### src/rtl/sweep_pkg.sv
`default_nettype none
// ============================================================================
// Module      : sweep_pkg
// Description : Shared types and constants for the sweep counter controller.
// Revision    : 1.0 - initial release
// ============================================================================
package sweep_pkg;

    typedef enum logic [1:0] {
        IDLE = 2'd0,
        UP   = 2'd1,
        DOWN = 2'd2
    } sweep_state_t;

    localparam int CNT_W = 4;

endpackage
`default_nettype wire

### src/rtl/updown_counter_core.sv
`default_nettype none
// ============================================================================
// Module      : updown_counter_core
// Description : Up/down counter with synchronous load and count enable.
//               Wraps naturally at both ends of its range.
// Revision    : 1.0 - initial release
// ============================================================================
module updown_counter_core
    import sweep_pkg::*;
#(
    parameter int WIDTH = CNT_W
) (
    input  logic             clk,
    input  logic             reset,
    input  logic             en,
    input  logic             load,
    input  logic [WIDTH-1:0] load_val,
    input  logic             up,
    output logic [WIDTH-1:0] count
);

    logic [WIDTH-1:0] r_count;

    // Load wins over a count step; otherwise step in the requested direction.
    always_ff @(posedge clk) begin
        if (reset) begin
            r_count <= '0;
        end else if (load) begin
            r_count <= load_val;
        end else if (en) begin
            r_count <= up ? r_count + WIDTH'(1) : r_count - WIDTH'(1);
        end
    end

    assign count = r_count;

endmodule
`default_nettype wire

### src/rtl/sweep_counter_ctrl.sv
`default_nettype none
// ============================================================================
// Module      : sweep_counter_ctrl
// Description : Sequences an up/down counter through triangular sweeps
//               between latched lower/upper limits, paced by a prescaler.
//               Supports single-sweep and continuous ping-pong modes.
// Revision    : 1.0 - initial release
// ============================================================================
module sweep_counter_ctrl
    import sweep_pkg::*;
#(
    parameter int PRESCALE = 4,
    parameter int WIDTH    = CNT_W
) (
    input  logic             clk,
    input  logic             reset,
    input  logic             start,
    input  logic             stop,
    input  logic [WIDTH-1:0] lo,
    input  logic [WIDTH-1:0] hi,
    input  logic             mode,
    output logic [WIDTH-1:0] count,
    output logic             dir_up,
    output logic             busy,
    output logic             done,
    output logic             err
);

    localparam int              c_PW       = (PRESCALE > 1) ? $clog2(PRESCALE) : 1;
    localparam logic [c_PW-1:0] c_PRE_LAST = c_PW'(PRESCALE - 1);

    localparam logic [1:0] c_ST_IDLE = IDLE;
    localparam logic [1:0] c_ST_UP   = UP;
    localparam logic [1:0] c_ST_DOWN = DOWN;

    logic [1:0]       r_state;
    logic [WIDTH-1:0] r_lo;
    logic [WIDTH-1:0] r_hi;
    logic             r_mode;
    logic             r_dir_up;
    logic             r_done;
    logic             r_err;
    logic [c_PW-1:0]  r_presc;

    logic             w_idle;
    logic             w_busy;
    logic             w_tick;
    logic             w_step;
    logic             w_accept;
    logic             w_reject;
    logic             w_at_hi;
    logic             w_at_lo;
    logic             w_en;
    logic             w_up;
    logic [WIDTH-1:0] w_count;

    assign w_idle   = (r_state == c_ST_IDLE);
    assign w_busy   = !w_idle;
    assign w_tick   = w_busy && (r_presc == c_PRE_LAST);
    // A stop in the same cycle as a tick suppresses the step.
    assign w_step   = w_tick && !stop;
    assign w_accept = w_idle && start && !stop && (lo <= hi);
    assign w_reject = w_idle && start && !stop && (lo > hi);
    assign w_at_hi  = (w_count == r_hi);
    assign w_at_lo  = (w_count == r_lo);

    // Counter step request: move only when not sitting on the turning limit.
    always_comb begin
        w_en = 1'b0;
        w_up = 1'b1;
        if (w_step) begin
            if ((r_state == c_ST_UP) && !w_at_hi) begin
                w_en = 1'b1;
                w_up = 1'b1;
            end else if ((r_state == c_ST_DOWN) && !w_at_lo) begin
                w_en = 1'b1;
                w_up = 1'b0;
            end
        end
    end

    // Prescaler: free-runs 0..PRESCALE-1 while busy, held at zero otherwise.
    always_ff @(posedge clk) begin
        if (reset) begin
            r_presc <= '0;
        end else if (!w_busy || w_tick) begin
            r_presc <= '0;
        end else begin
            r_presc <= r_presc + c_PW'(1);
        end
    end

    // Sweep FSM with latched limits, direction and status pulses.
    always_ff @(posedge clk) begin
        if (reset) begin
            r_state  <= c_ST_IDLE;
            r_lo     <= '0;
            r_hi     <= '0;
            r_mode   <= 1'b0;
            r_dir_up <= 1'b1;
            r_done   <= 1'b0;
            r_err    <= 1'b0;
        end else begin
            r_done <= 1'b0;
            r_err  <= w_reject;
            case (r_state)
                c_ST_IDLE: begin
                    if (w_accept) begin
                        r_lo     <= lo;
                        r_hi     <= hi;
                        r_mode   <= mode;
                        r_dir_up <= 1'b1;
                        r_state  <= c_ST_UP;
                    end
                end
                c_ST_UP: begin
                    if (stop) begin
                        r_state <= c_ST_IDLE;
                    end else if (w_tick && w_at_hi) begin
                        // Dwell one step at the peak while turning round.
                        r_dir_up <= 1'b0;
                        r_state  <= c_ST_DOWN;
                    end
                end
                c_ST_DOWN: begin
                    if (stop) begin
                        r_state <= c_ST_IDLE;
                    end else if (w_tick && w_at_lo) begin
                        if (r_mode) begin
                            r_dir_up <= 1'b1;
                            r_state  <= c_ST_UP;
                        end else begin
                            r_done  <= 1'b1;
                            r_state <= c_ST_IDLE;
                        end
                    end
                end
                default: begin
                    r_state <= c_ST_IDLE;
                end
            endcase
        end
    end

    updown_counter_core #(
        .WIDTH (WIDTH)
    ) u_core (
        .clk      (clk),
        .reset    (reset),
        .en       (w_en),
        .load     (w_accept),
        .load_val (lo),
        .up       (w_up),
        .count    (w_count)
    );

    assign count  = w_count;
    assign dir_up = r_dir_up;
    assign busy   = w_busy;
    assign done   = r_done;
    assign err    = r_err;

endmodule
`default_nettype wire

### config.mk
export PLATFORM = asap7
export DESIGN_NAME = sweep_counter_ctrl
export DESIGN_NICKNAME = d
export VERILOG_FILES = /design/src/rtl/sweep_pkg.sv /design/src/rtl/updown_counter_core.sv /design/src/rtl/sweep_counter_ctrl.sv
export SDC_FILE = /design/constraint.sdc
export NUM_CORES = 1
export LEC_CHECK = 0
export BUFFER_PORTS_ARGS = -buffer_cell BUFx4_ASAP7_75t_R
export CAP_MARGIN = 20
export CORE_MARGIN = 1
export CORE_UTILIZATION = 55
export CORNER = BC
export CTS_CLUSTER_DIAMETER = 20
export DETAILED_ROUTE_END_ITERATION = 10
export PLACE_DENSITY = 0.78
export SLEW_MARGIN = 0
export SYNTH_ARGS = -nofsm -noshare
export SYNTH_HDL_FRONTEND = slang
export SYNTH_SLANG_ARGS = --single-unit
### constraint.sdc
# times in ps, capacitances in fF
create_clock -name clk -period 690 [get_ports clk]
set_clock_uncertainty 5 [all_clocks]
set_input_delay 103.5 -clock clk [delete_from_list [all_inputs] [get_ports clk]]
set_output_delay 103.5 -clock clk [all_outputs]
set_load 2 [all_outputs]
Word-level counts from Yosys, hierarchy flattened:

Cells that the tools add are included.
Widths: inputs -> output; s select.

* register bits: 20
* bits of input ports: 13
* output and inout bits: 8
* logic and storage cells: 76

* add/sub/neg operators: 3
* $lt $le $gt $ge: 2
* equal/unequal tests: 13
* mux-type cells: 24
* bitwise gates (word level): 2
* reductions and logical operators: 23

Operators by type and width (number)
* $mux 1: 14
* $mux 4: 3
* $logic_and 1x1->1: 10
* $mux 2: 5
* $eq 4x4->1: 2
* $reduce_and 7->1: 1
* $ne 2x1->1 const B: 3
* $ne 2x2->1 const B: 3
* $ne 3x2->1 const B: 2
* $pmux 2 s3: 1
* $add 4x1->4 const B: 1
* $eq 2x2->1 const B: 2
* $gt 4x4->1: 1
* $le 4x4->1: 1
* $logic_not 1->1: 4
* $reduce_or 4->1: 1
* $sub 4x1->4 const B: 1
* $pmux 1 s3: 1
* $reduce_and 3->1: 1
* $reduce_bool 3->1: 1
* $add 2x1->2 const B: 1
* $eq 2x1->1 const B: 1
* $logic_not 2->1: 1
* $not 1->1: 2
* other kinds (4): 4

Depth between registers and ports, before layout:

Gate-level depths: netlist of the first run.

* word-level depth: 9
* mapped depth: 10
* depth with buffers taken out: 8

Modules after synthesis:

A second synthesis of the first run with hierarchy kept.

* cells, all modules: 138
* area, all modules: 17.656 um^2

Modules (own cells, without submodules)
* sweep_counter_ctrl: times used 1, cells an instance 104, area an instance 13.414 um^2
* updown_counter_core: times used 1, cells an instance 34, area an instance 4.243 um^2

Worst setup path before layout of the first run:

No wires, ideal clock.

* path type: input -> register
* from: input stop
* to: register u_core.r_count[2] (netlist: u_core.count[2])
* setup time: 15.1 ps
* data arrival time: 262.4 ps
* setup slack: 407.6 ps
* cell stages on the path: 8
* path buffers: 0
* cells stage by stage: INVx1 > AND4x1 > AND2x2 > FAx1 > XOR2x2 > XNOR2x2 > OAI21x1 > OA21x2

* word-level cells in the longest chain between the ends: 6

Ends and longest elaborated chain
* start, declared: RTL line sweep_counter_ctrl.sv:18 `input logic stop,`
* $logic_not 1->1 (*): RTL line sweep_counter_ctrl.sv:61, sweep_counter_ctrl.sv:62
* $logic_and 1x1->1: RTL line sweep_counter_ctrl.sv:61 `assign w_step = w_tick && !stop;`
* $mux 1: RTL line sweep_counter_ctrl.sv:71 `if (w_step) begin`
* $mux 4: RTL line updown_counter_core.sv:31 `r_count <= up ? r_count + WIDTH'(1) : r_count - WIDTH'(1);`
* $mux 4: RTL line updown_counter_core.sv:30 `end else if (en) begin`
* $mux 4: RTL line updown_counter_core.sv:28 `end else if (load) begin`
* end signal, assigned: RTL line updown_counter_core.sv:29 `r_count <= load_val;`
* end signal, assigned: RTL line updown_counter_core.sv:31
* end, declared: RTL line updown_counter_core.sv:22 `logic [WIDTH-1:0] r_count;`

Every way passes the cells marked *; elsewhere a longest branch is shown, timed or not. The select of a mux whose other input is x is not followed.
A chain may end at the register's enable or synchronous reset.

Worst setup path in the final report of the first run:

Same ends and word-level chain as after synthesis.

==> results.yml, run 1 <==
status:
  status: "complete, no violations"
critical_path:
  startpoint_type: "input pin"
  arrival_ps: 293
  critPathRequiredTime_ps: 712
  worst-path-buf-inv: 2
  critPathTopFamily: "simple AND/OR/NAND/NOR gates"
  cp_slowest_cell: "AND4x1"
  worstSetupEndpointType: "flip-flop"
  cp_max_fo: 7
  critPathMaxStageDelay_ps: 36
  setup.worst_path.class: "in -> reg"
  path_cells: "BUFx4, INVx1, AND4x1, AND2x2, FAx1, XOR2x2, XNOR2x2, OAI21x1, OA21x2"
placement:
  hpwlAfterDp_um: 263.1
  place_congestion: 0.5213
  placedCellCount: 212
  placed_cell_area_um2: 21.90
  pre_cts_slack_ps: 378.4
  numPortBuffers: 20
synthesis:
  synth_area_leaders: "DFFHQNx1 (30%), XOR2x2 (7.5%), INVx1 (6.6%)"
  synth_comb_area_leader: "simple AND/OR/NAND/NOR gates"
  yosys_warnings: 1
  synthCells: 156
  synth_area_um2: 19.22
  syn_nets: 170
  synthSimpleGateAreaFrac: 0.2542
  synth_cell_types: 29
  ys_seq_area_frac: 0.3035
  yosysTopAreaCell: "DFFHQNx1"
  synth_top_area_frac: 0.3035
  synth-xor-area-share: 0.1009
  synth-compound-area-share: 0.2344
  synthAdderAreaFrac: 0.01062
  yosys_most_used_dff: "DFFHQNx1"
  synthArstFlopShare: 0
  ys_ff_latch: 20
  avgSynthCellArea_um2: 0.1232
cells_and_area:
  final_cell_mix: "INVx1 (29), DFFHQNx1 (20), BUFx4 (20)"
  final_cells: 216
  fin_area_um2: 22.23
  drive_gt1_frac: 0.3563
  multi_input_area_um2: 11.53
  fill_cells: 189
  syn2layout_area_growth_pct: 15.71
  final_common_cell: "INVx1"
  seq_area_um2: 5.832
  nets: 189
  n_antenna_cell: 0
detailed_routing:
  vias: 1393
  m3WireLength_um: 163
  drc_errors: 0
  drt_first_pass_iters: 2
  ant_nets: 0
  drt_iter0_drc: 24
  drt-total-wl_um: 330
  viasPerCell: 6.449
  wl_m4_um: 32
  wl_m2_um: 125
  wire_per_inst_um: 1.528
global_route:
  grt_start_max_net_pins: 17
  grt_pass1_vias: 1318
  overflow: 0
  grt_pass1_wl_um: 564
  grt_usage: 0.07098
timing:
  fin_setup_tns_ps: 0
  rsz0062_at_grt: "false"
  tightestPinTransition_ps: 91.91
  hold_viol: 0
  setup_viol: 0
  setup_ws_ps: 419.7
  hold_slack_ps: 41.09
  slew_viol_final: 0
  fmax_mhz: 3700
  slew_headroom: 0.7128
  fin_crit_sh: 0.3917
  min_period_ps: 270.3
power:
  irDropWorstVdd_v: 0.002497
  leakage_nw: 13.87
  pwr_density_cell_mw_per_mm2: 4642
floorplanning:
  io_pins: 21
  chipHeight_um: 7.910
  start_util: 0.5811
  rows: 21
  die_area_um2: 62.57
  die_w_um: 7.910
  core-area_um2: 33.07
clock_tree:
  clock_latency_ps: 35
  clkSlewWorstSetupHoldPaths_ps: 26
  cts-root-buf: "BUFx2"
  ctsHoldBuffers: 0
  ctsResizeCount: 0
  cts_buffer_depth: 2
  cts_tree: "done"
  h-tree-depth: 1
  numCtsBuffers: 3
  cts_setup_buffers: 0
  clock_sinks: 20
min_path:
  hold_path_class: "reg -> reg"
run:
  max_cap_viol_count: 0
==> sequential cells by signal, summed over array words and instances, names as in the netlist <==
signal / flops
dir_up: 1
done: 1
err: 1
r_hi: 4
r_lo: 4
r_mode: 1
r_presc: 2
r_state: 2
u_core.count: 4
==> report_power, final <==
group | internal [mW] | leakage, nW | switching, mW
clock network | 0.00941 | 0.217 | 0.0141
registers | 0.0473 | 3.24 | 0.00285
logic | 0.0153 | 10.4 | 0.0142
==> logic make-up after synthesis <==
kind of cell,count (synthesis)
adders and majority gates,1
and+or+nand+nor,53
buffers and inverters,35
DFF,20
xor gates and xnor gates,12
AOI/OAI and AO/OA,35
==> worst paths after layout <==
kind	startpoint	to	slack (ps)	cells past startpoint
worst max-delay path	stop	u_core.count[2]$_SDFFE_PP0P_	420	9
worst min-delay path	r_presc[0]$_SDFF_PP0_	r_presc[0]$_SDFF_PP0_	41	1
worst max register to register	u_core.count[3]$_SDFFE_PP0P_	u_core.count[2]$_SDFFE_PP0P_	425	8
worst min register to register	r_presc[0]$_SDFF_PP0_	r_presc[0]$_SDFF_PP0_	41	1
==> metrics by stage <==
step / util / total power [mW]
global route: 0.6724 / 0.1062
CTS: 0.6724 / 0.1035
global placement: 0.6623 / 0.08104
detailed placement: 0.6623 / 0.08140
finish: 0.6724 / 0.1032
floorplan: - / 0.07633
==> metal layers <==
layer | part of all wire | track usage
M6 | 0 | 0
M2 | 0.38 | 0.1559
M7 | 0 | 0
M4 | 0.097 | 0.02066
M3 | 0.49 | 0.1453
M5 | 0.024 | 0.02429
==> cell usage after synthesis, types with 2 or more instances <==
master	count
INVx1	29
DFFHQNx1	20
OR3x1	14
OA211x2	9
XOR2x2	9
AND3x1	7
NOR2x1	7
NAND2x1	6
OA21x2	6
OR4x1	6
AND2x2	5
AO21x1	5
AND4x1	4
AO31x2	4
BUFx2	4
OAI21x1	3
AO32x1	2
AOI21x1	2
BUFx6f	2
OR2x2	2
XNOR2x2	2
==> cell type report <==
cell class                      count  area share
Timing Repair Buffer               20     0.09180
Clock buffer                        4     0.01508
Tap cell                           42     0.05508
Sequential cell                    20      0.2623
Inverter                           29     0.05705
Multi-Input combinational cell    101      0.5187
==> worst reg2reg max path, stage by stage, from the launching register on <==
cell and delay [ps]:
DFFHQNx1 58, XOR2x1 24, OR4x1 43, AND2x2 29, FAx1 18, XOR2x2 30
XNOR2x2 25, OAI21x1 8, OA21x2 17
(Power assumes the default switching activity.)
==> run 2, diff against run 1 <==
Settings changed: CORE_UTILIZATION 55 to 52.
Clock period 690 ps to 220 ps, I/O delays scaled along.
==> run 2 against run 1 <==
The flow now finishes with violations (negative setup slack). Highest routed layer unchanged. Via count rose by 3.9%. Sequential share of layout area down 1.5 points. Clock-buffer cell count did not move. Design area increased by 6.2%. Register-to-register slack got worse by 430 ps. Clock power rose to 2.9 times the previous value. Non-clock buffer count up 14. Total power grew to 3.2 times the previous value. Critical endpoint unchanged. Routed wire length increased by 8.8%.
==> results.yml, run 2 (synthesis results as in run 1) <==
cells_and_area:
  n_antenna_cell: 0
  nets: 203
  fin_area_um2: 23.61
  syn2layout_area_growth_pct: 22.84
  drive_gt1_frac: 0.4096
  final_cell_mix: "INVx1 (29), BUFx4 (20), DFFHQNx1 (19)"
  fill_cells: 202
  final_cells: 232
  final_common_cell: "INVx1"
detailed_routing:
  ant_nets: 0
  drt-total-wl_um: 359
  wire_per_inst_um: 1.547
  drt_first_pass_iters: 3
  vias: 1448
  drc_errors: 0
  drt_iter0_drc: 30
  viasPerCell: 6.241
clock_tree:
  cts_tree: "done"
  clock_sinks: 20
  cts_buffer_depth: 2
  clkSlewWorstSetupHoldPaths_ps: 27
  cts-root-buf: "BUFx2"
  cts_setup_buffers: 0
  clock_latency_ps: 35
  numCtsBuffers: 3
  h-tree-depth: 1
placement:
  place_congestion: 0.4961
  placed_cell_area_um2: 23.31
  hpwlAfterDp_um: 293.9
  placedCellCount: 228
  pre_cts_slack_ps: 0.4706
  numPortBuffers: 20
floorplanning:
  chipHeight_um: 8.079
  rows: 22
  start_util: 0.5349
  io_pins: 21
  core-area_um2: 35.93
  die_w_um: 8.079
  die_area_um2: 65.27
min_path:
  hold_path_class: "in -> reg"
critical_path:
  startpoint_type: "flip-flop"
  r2r_slack_ps: -0.2
  arrival_ps: 244
  cpMostUsedCell: "XOR2x2"
  critPathTopFamily: "XOR/XNOR gates"
  cp_slowest_cell: "DFFHQNx1"
  critPathRequiredTime_ps: 243
  worstSetupEndpointType: "flip-flop"
  worst-path-buf-inv: 0
  critPathMaxStageDelay_ps: 45
  setup.worst_path.class: "reg -> reg"
  cp_max_fo: 2
  path_cells: "XOR2x2, OR4x1, AND2x4, FAx1, XOR2x2, XNOR2x2, OAI21x1, OA21x2"
timing:
  fin_crit_sh: 1.001
  slew_viol_final: 0
  rsz0062_at_grt: "true"
  tightestPinTransition_ps: 72.18
  hold_slack_ps: 3.554
  hold_viol: 0
  slew_headroom: 0.7744
  setup_ws_ps: -0.2121
  setup_viol: 1
  min_period_ps: 220.2
  fmax_mhz: 4541
global_route:
  grt_usage: 0.07267
  grt_pass1_vias: 1407
  grt_pass1_wl_um: 612
  overflow: 0
  grt_start_max_net_pins: 17
power:
  power_mw: 0.3293
  irDropWorstVdd_v: 0.004097
  leakage_nw: 15.56
  pwr_density_cell_mw_per_mm2: 13950
status:
  status: "finished with violations"
  violations: "negative setup slack"
run:
  max_cap_viol_count: 0
run 2: cell types whose count changed in the layout (fill, tap and decap cells not counted), sizes merged:
| cell | delta |
|---|---|
| BUF | +14 |
run 2: per-stage QoR:
step                      setup TNS, ps    util
final                           -0.2121  0.6571
after global routing             -5.157  0.6571
after CTS                             0  0.6571
after detailed placement              0  0.6489
after global placement                0  0.6489
after floorplan                  -15.69       -
run 2: final timing paths:
check | start | end | depth (start not counted)
setup / recovery | r_lo[1]$_SDFFE_PP0P_ | u_core.count[2]$_SDFFE_PP0P_ | 8
hold / removal | reset | u_core.count[1]$_SDFFE_PP0P_ | 2
setup reg to reg | r_lo[1]$_SDFFE_PP0P_ | u_core.count[2]$_SDFFE_PP0P_ | 8
hold reg to reg | dir_up$_SDFFE_PP1P_ | dir_up$_SDFFE_PP1P_ | 2
run 2: repair_timing:
action	4_1_cts	5_1_grt
resized for setup	0	0
hold buffers	0	0
endpoints found under the setup margin	1	1
hold endpoints to repair	0	0
pin swaps	1	0
run 2: layer usage:
| metal | routed length [um] | global-route usage | share of wire |
|---|---|---|---|
| M2 | 131 | 0.1485 | 0.36 |
| M3 | 183 | 0.1496 | 0.51 |
| M4 | 29 | 0.01825 | 0.081 |
| M5 | 15 | 0.03833 | 0.042 |
| M6 | 0 | 0 | 0 |
| M7 | 0 | 0 | 0 |
run 2: power breakdown:
group | internal (mW) | total (mW) | switching (mW)
Sequential | 0.148 | 0.155 | 0.00656
Clock | 0.0244 | 0.0681 | 0.0437
Combinational | 0.0565 | 0.106 | 0.0498
run 2: final cells by class:
type                       instances  area (um2)  area share
clock buffer                       4      0.2916     0.01235
inverter                          29       1.268     0.05374
sequential                        20       5.847      0.2477
timing repair buffer              34       3.324      0.1408
multi-input combinational        101       11.59      0.4910
tap                               44       1.283     0.05435
==> run 3, diff against run 2 <==
--- a/config.mk
+++ b/config.mk
@@ -14,4 +14,5 @@
 export DETAILED_ROUTE_END_ITERATION = 10
 export PLACE_DENSITY = 0.78
+export SKIP_LAST_GASP = 1
 export SLEW_MARGIN = 0
 export SYNTH_ARGS = -nofsm -noshare
==> constraint.sdc (replaced) <==
# times in ps, capacitances in fF
create_clock -name clk -period 220 [get_ports clk]
set_clock_uncertainty 5 [all_clocks]
set_input_delay 55 -clock clk [delete_from_list [all_inputs] [get_ports clk]]
set_output_delay 55 -clock clk [all_outputs]
set_load 2 [all_outputs]
==> run 3 against run 2 <==
The run still ends with negative setup slack unresolved. Global-route usage fell by 0.17 points. Die area did not move. Non-clock buffer count rose by 4. First-iteration DRC count rose by 37%. Via count rose by 0.76%. Sequential share of layout area fell by 0.35 points. Critical endpoint unchanged.
==> results.yml, run 3 (synthesis results as in run 1) <==
power:
  leakage_nw: 15.90
  irDropWorstVdd_v: 0.004632
  pwr_density_cell_mw_per_mm2: 13960
critical_path:
  startpoint_type: "flip-flop"
  critPathTopFamily: "XOR/XNOR gates"
  cp_slowest_cell: "DFFHQNx2"
  worst-path-buf-inv: 0
  cpMostUsedCell: "XOR2x2"
  cp_max_fo: 2
  arrival_ps: 246
  path_cells: "XOR2x2, OR4x1, AND2x4, FAx1, XOR2x2, XNOR2x2, OAI21x1, OA21x2"
  worstSetupEndpointType: "flip-flop"
  critPathMaxStageDelay_ps: 47
  setup.worst_path.class: "reg -> reg"
  critPathRequiredTime_ps: 244
floorplanning:
  core-area_um2: 35.93
  die_w_um: 8.079
  io_pins: 21
  die_area_um2: 65.27
  chipHeight_um: 8.079
  rows: 22
  start_util: 0.5349
timing:
  setup_viol: 1
  fmax_mhz: 4505
  fin_setup_tns_ps: -2.000
  slew_headroom: 0.8324
  tightestPinTransition_ps: 53.64
  fin_crit_sh: 1.009
  min_period_ps: 222.0
  setup_ws_ps: -2.000
  hold_viol: 0
  rsz0062_at_grt: "true"
  slew_viol_final: 0
  hold_slack_ps: 28.38
cells_and_area:
  final_cell_mix: "INVx1 (29), BUFx4 (20), DFFHQNx1 (19)"
  multi_input_area_um2: 11.59
  final_common_cell: "INVx1"
  final_cells: 236
  syn2layout_area_growth_pct: 24.59
  fill_cells: 166
  seq_area_um2: 5.847
  drive_gt1_frac: 0.4219
  n_antenna_cell: 0
  nets: 207
placement:
  placedCellCount: 231
  hpwlAfterDp_um: 308.6
  pre_cts_slack_ps: -21.25
  numPortBuffers: 20
  place_congestion: 0.4961
detailed_routing:
  drt-total-wl_um: 361
  ant_nets: 0
  vias: 1459
  drt_first_pass_iters: 3
  wire_per_inst_um: 1.530
  viasPerCell: 6.182
  drc_errors: 0
  drt_iter0_drc: 41
clock_tree:
  cts_tree: "done"
  cts_buffer_depth: 2
  numCtsBuffers: 3
  clock_sinks: 20
  cts-root-buf: "BUFx2"
  h-tree-depth: 1
  ctsHoldBuffers: 0
  clock_latency_ps: 34
  clkSlewWorstSetupHoldPaths_ps: 25
  ctsResizeCount: 0
global_route:
  grt_usage: 0.07101
  overflow: 0
  grt_start_max_net_pins: 16
  grt_pass1_wl_um: 600
  grt_pass1_vias: 1414
status:
  status: "finished with violations"
  violations: "negative setup slack"
run:
  max_cap_viol_count: 0
min_path:
  hold_path_class: "in -> reg"
run 3: path summary, 6_finish.rpt:
path | from | to | slack, ps | depth (start not counted)
min | reset | u_core.count[1]$_SDFFE_PP0P_ | 28 | 2
min reg2reg | dir_up$_SDFFE_PP1P_ | dir_up$_SDFFE_PP1P_ | 43 | 2
max | u_core.count[2]$_SDFFE_PP0P_ | u_core.count[2]$_SDFFE_PP0P_ | -2 | 8
max reg2reg | u_core.count[2]$_SDFFE_PP0P_ | u_core.count[2]$_SDFFE_PP0P_ | -2 | 8
run 3: repair_timing:
action,CTS,global route
setup endpoints to repair,1,1
setup buffers,1,0
pin swaps,1,0
cloned,0,0
run 3: stage by stage:
stage / util / power [mW] / cell area, um2
2_1_floorplan: - / 0.2400 / 19.29
3_3_place_gp: 0.6546 / 0.2655 / 23.52
3_5_place_dp: 0.6546 / 0.2672 / 23.52
4_1_cts: 0.6664 / 0.3345 / 23.94
5_1_grt: 0.6664 / 0.3430 / 23.94
6_report: 0.6664 / 0.3342 / 23.94
run 3: layout make-up:
class                           instances  share of cell area
Multi-Input combinational cell        101              0.4842
Sequential cell                        20              0.2442
Timing Repair Buffer                   38              0.1510
Tap cell                               44             0.05359
Inverter                               29             0.05298
Clock buffer                            4             0.01401
run 3: per-layer routing:
layer / vias to the layer above / track usage / routed length (um)
M4: 12 / 0.01573 / 28
M7: - / 0 / 0
M3: 69 / 0.1535 / 190
M5: 0 / 0.02445 / 10
M2: 776 / 0.1496 / 131
M6: 0 / 0 / 0
M1: 602 / - / -
run 3: report_power, final:
group	switching, mW	internal (mW)
Clock	0.0420	0.0295
Combinational	0.0501	0.0575
Sequential	0.00672	0.148
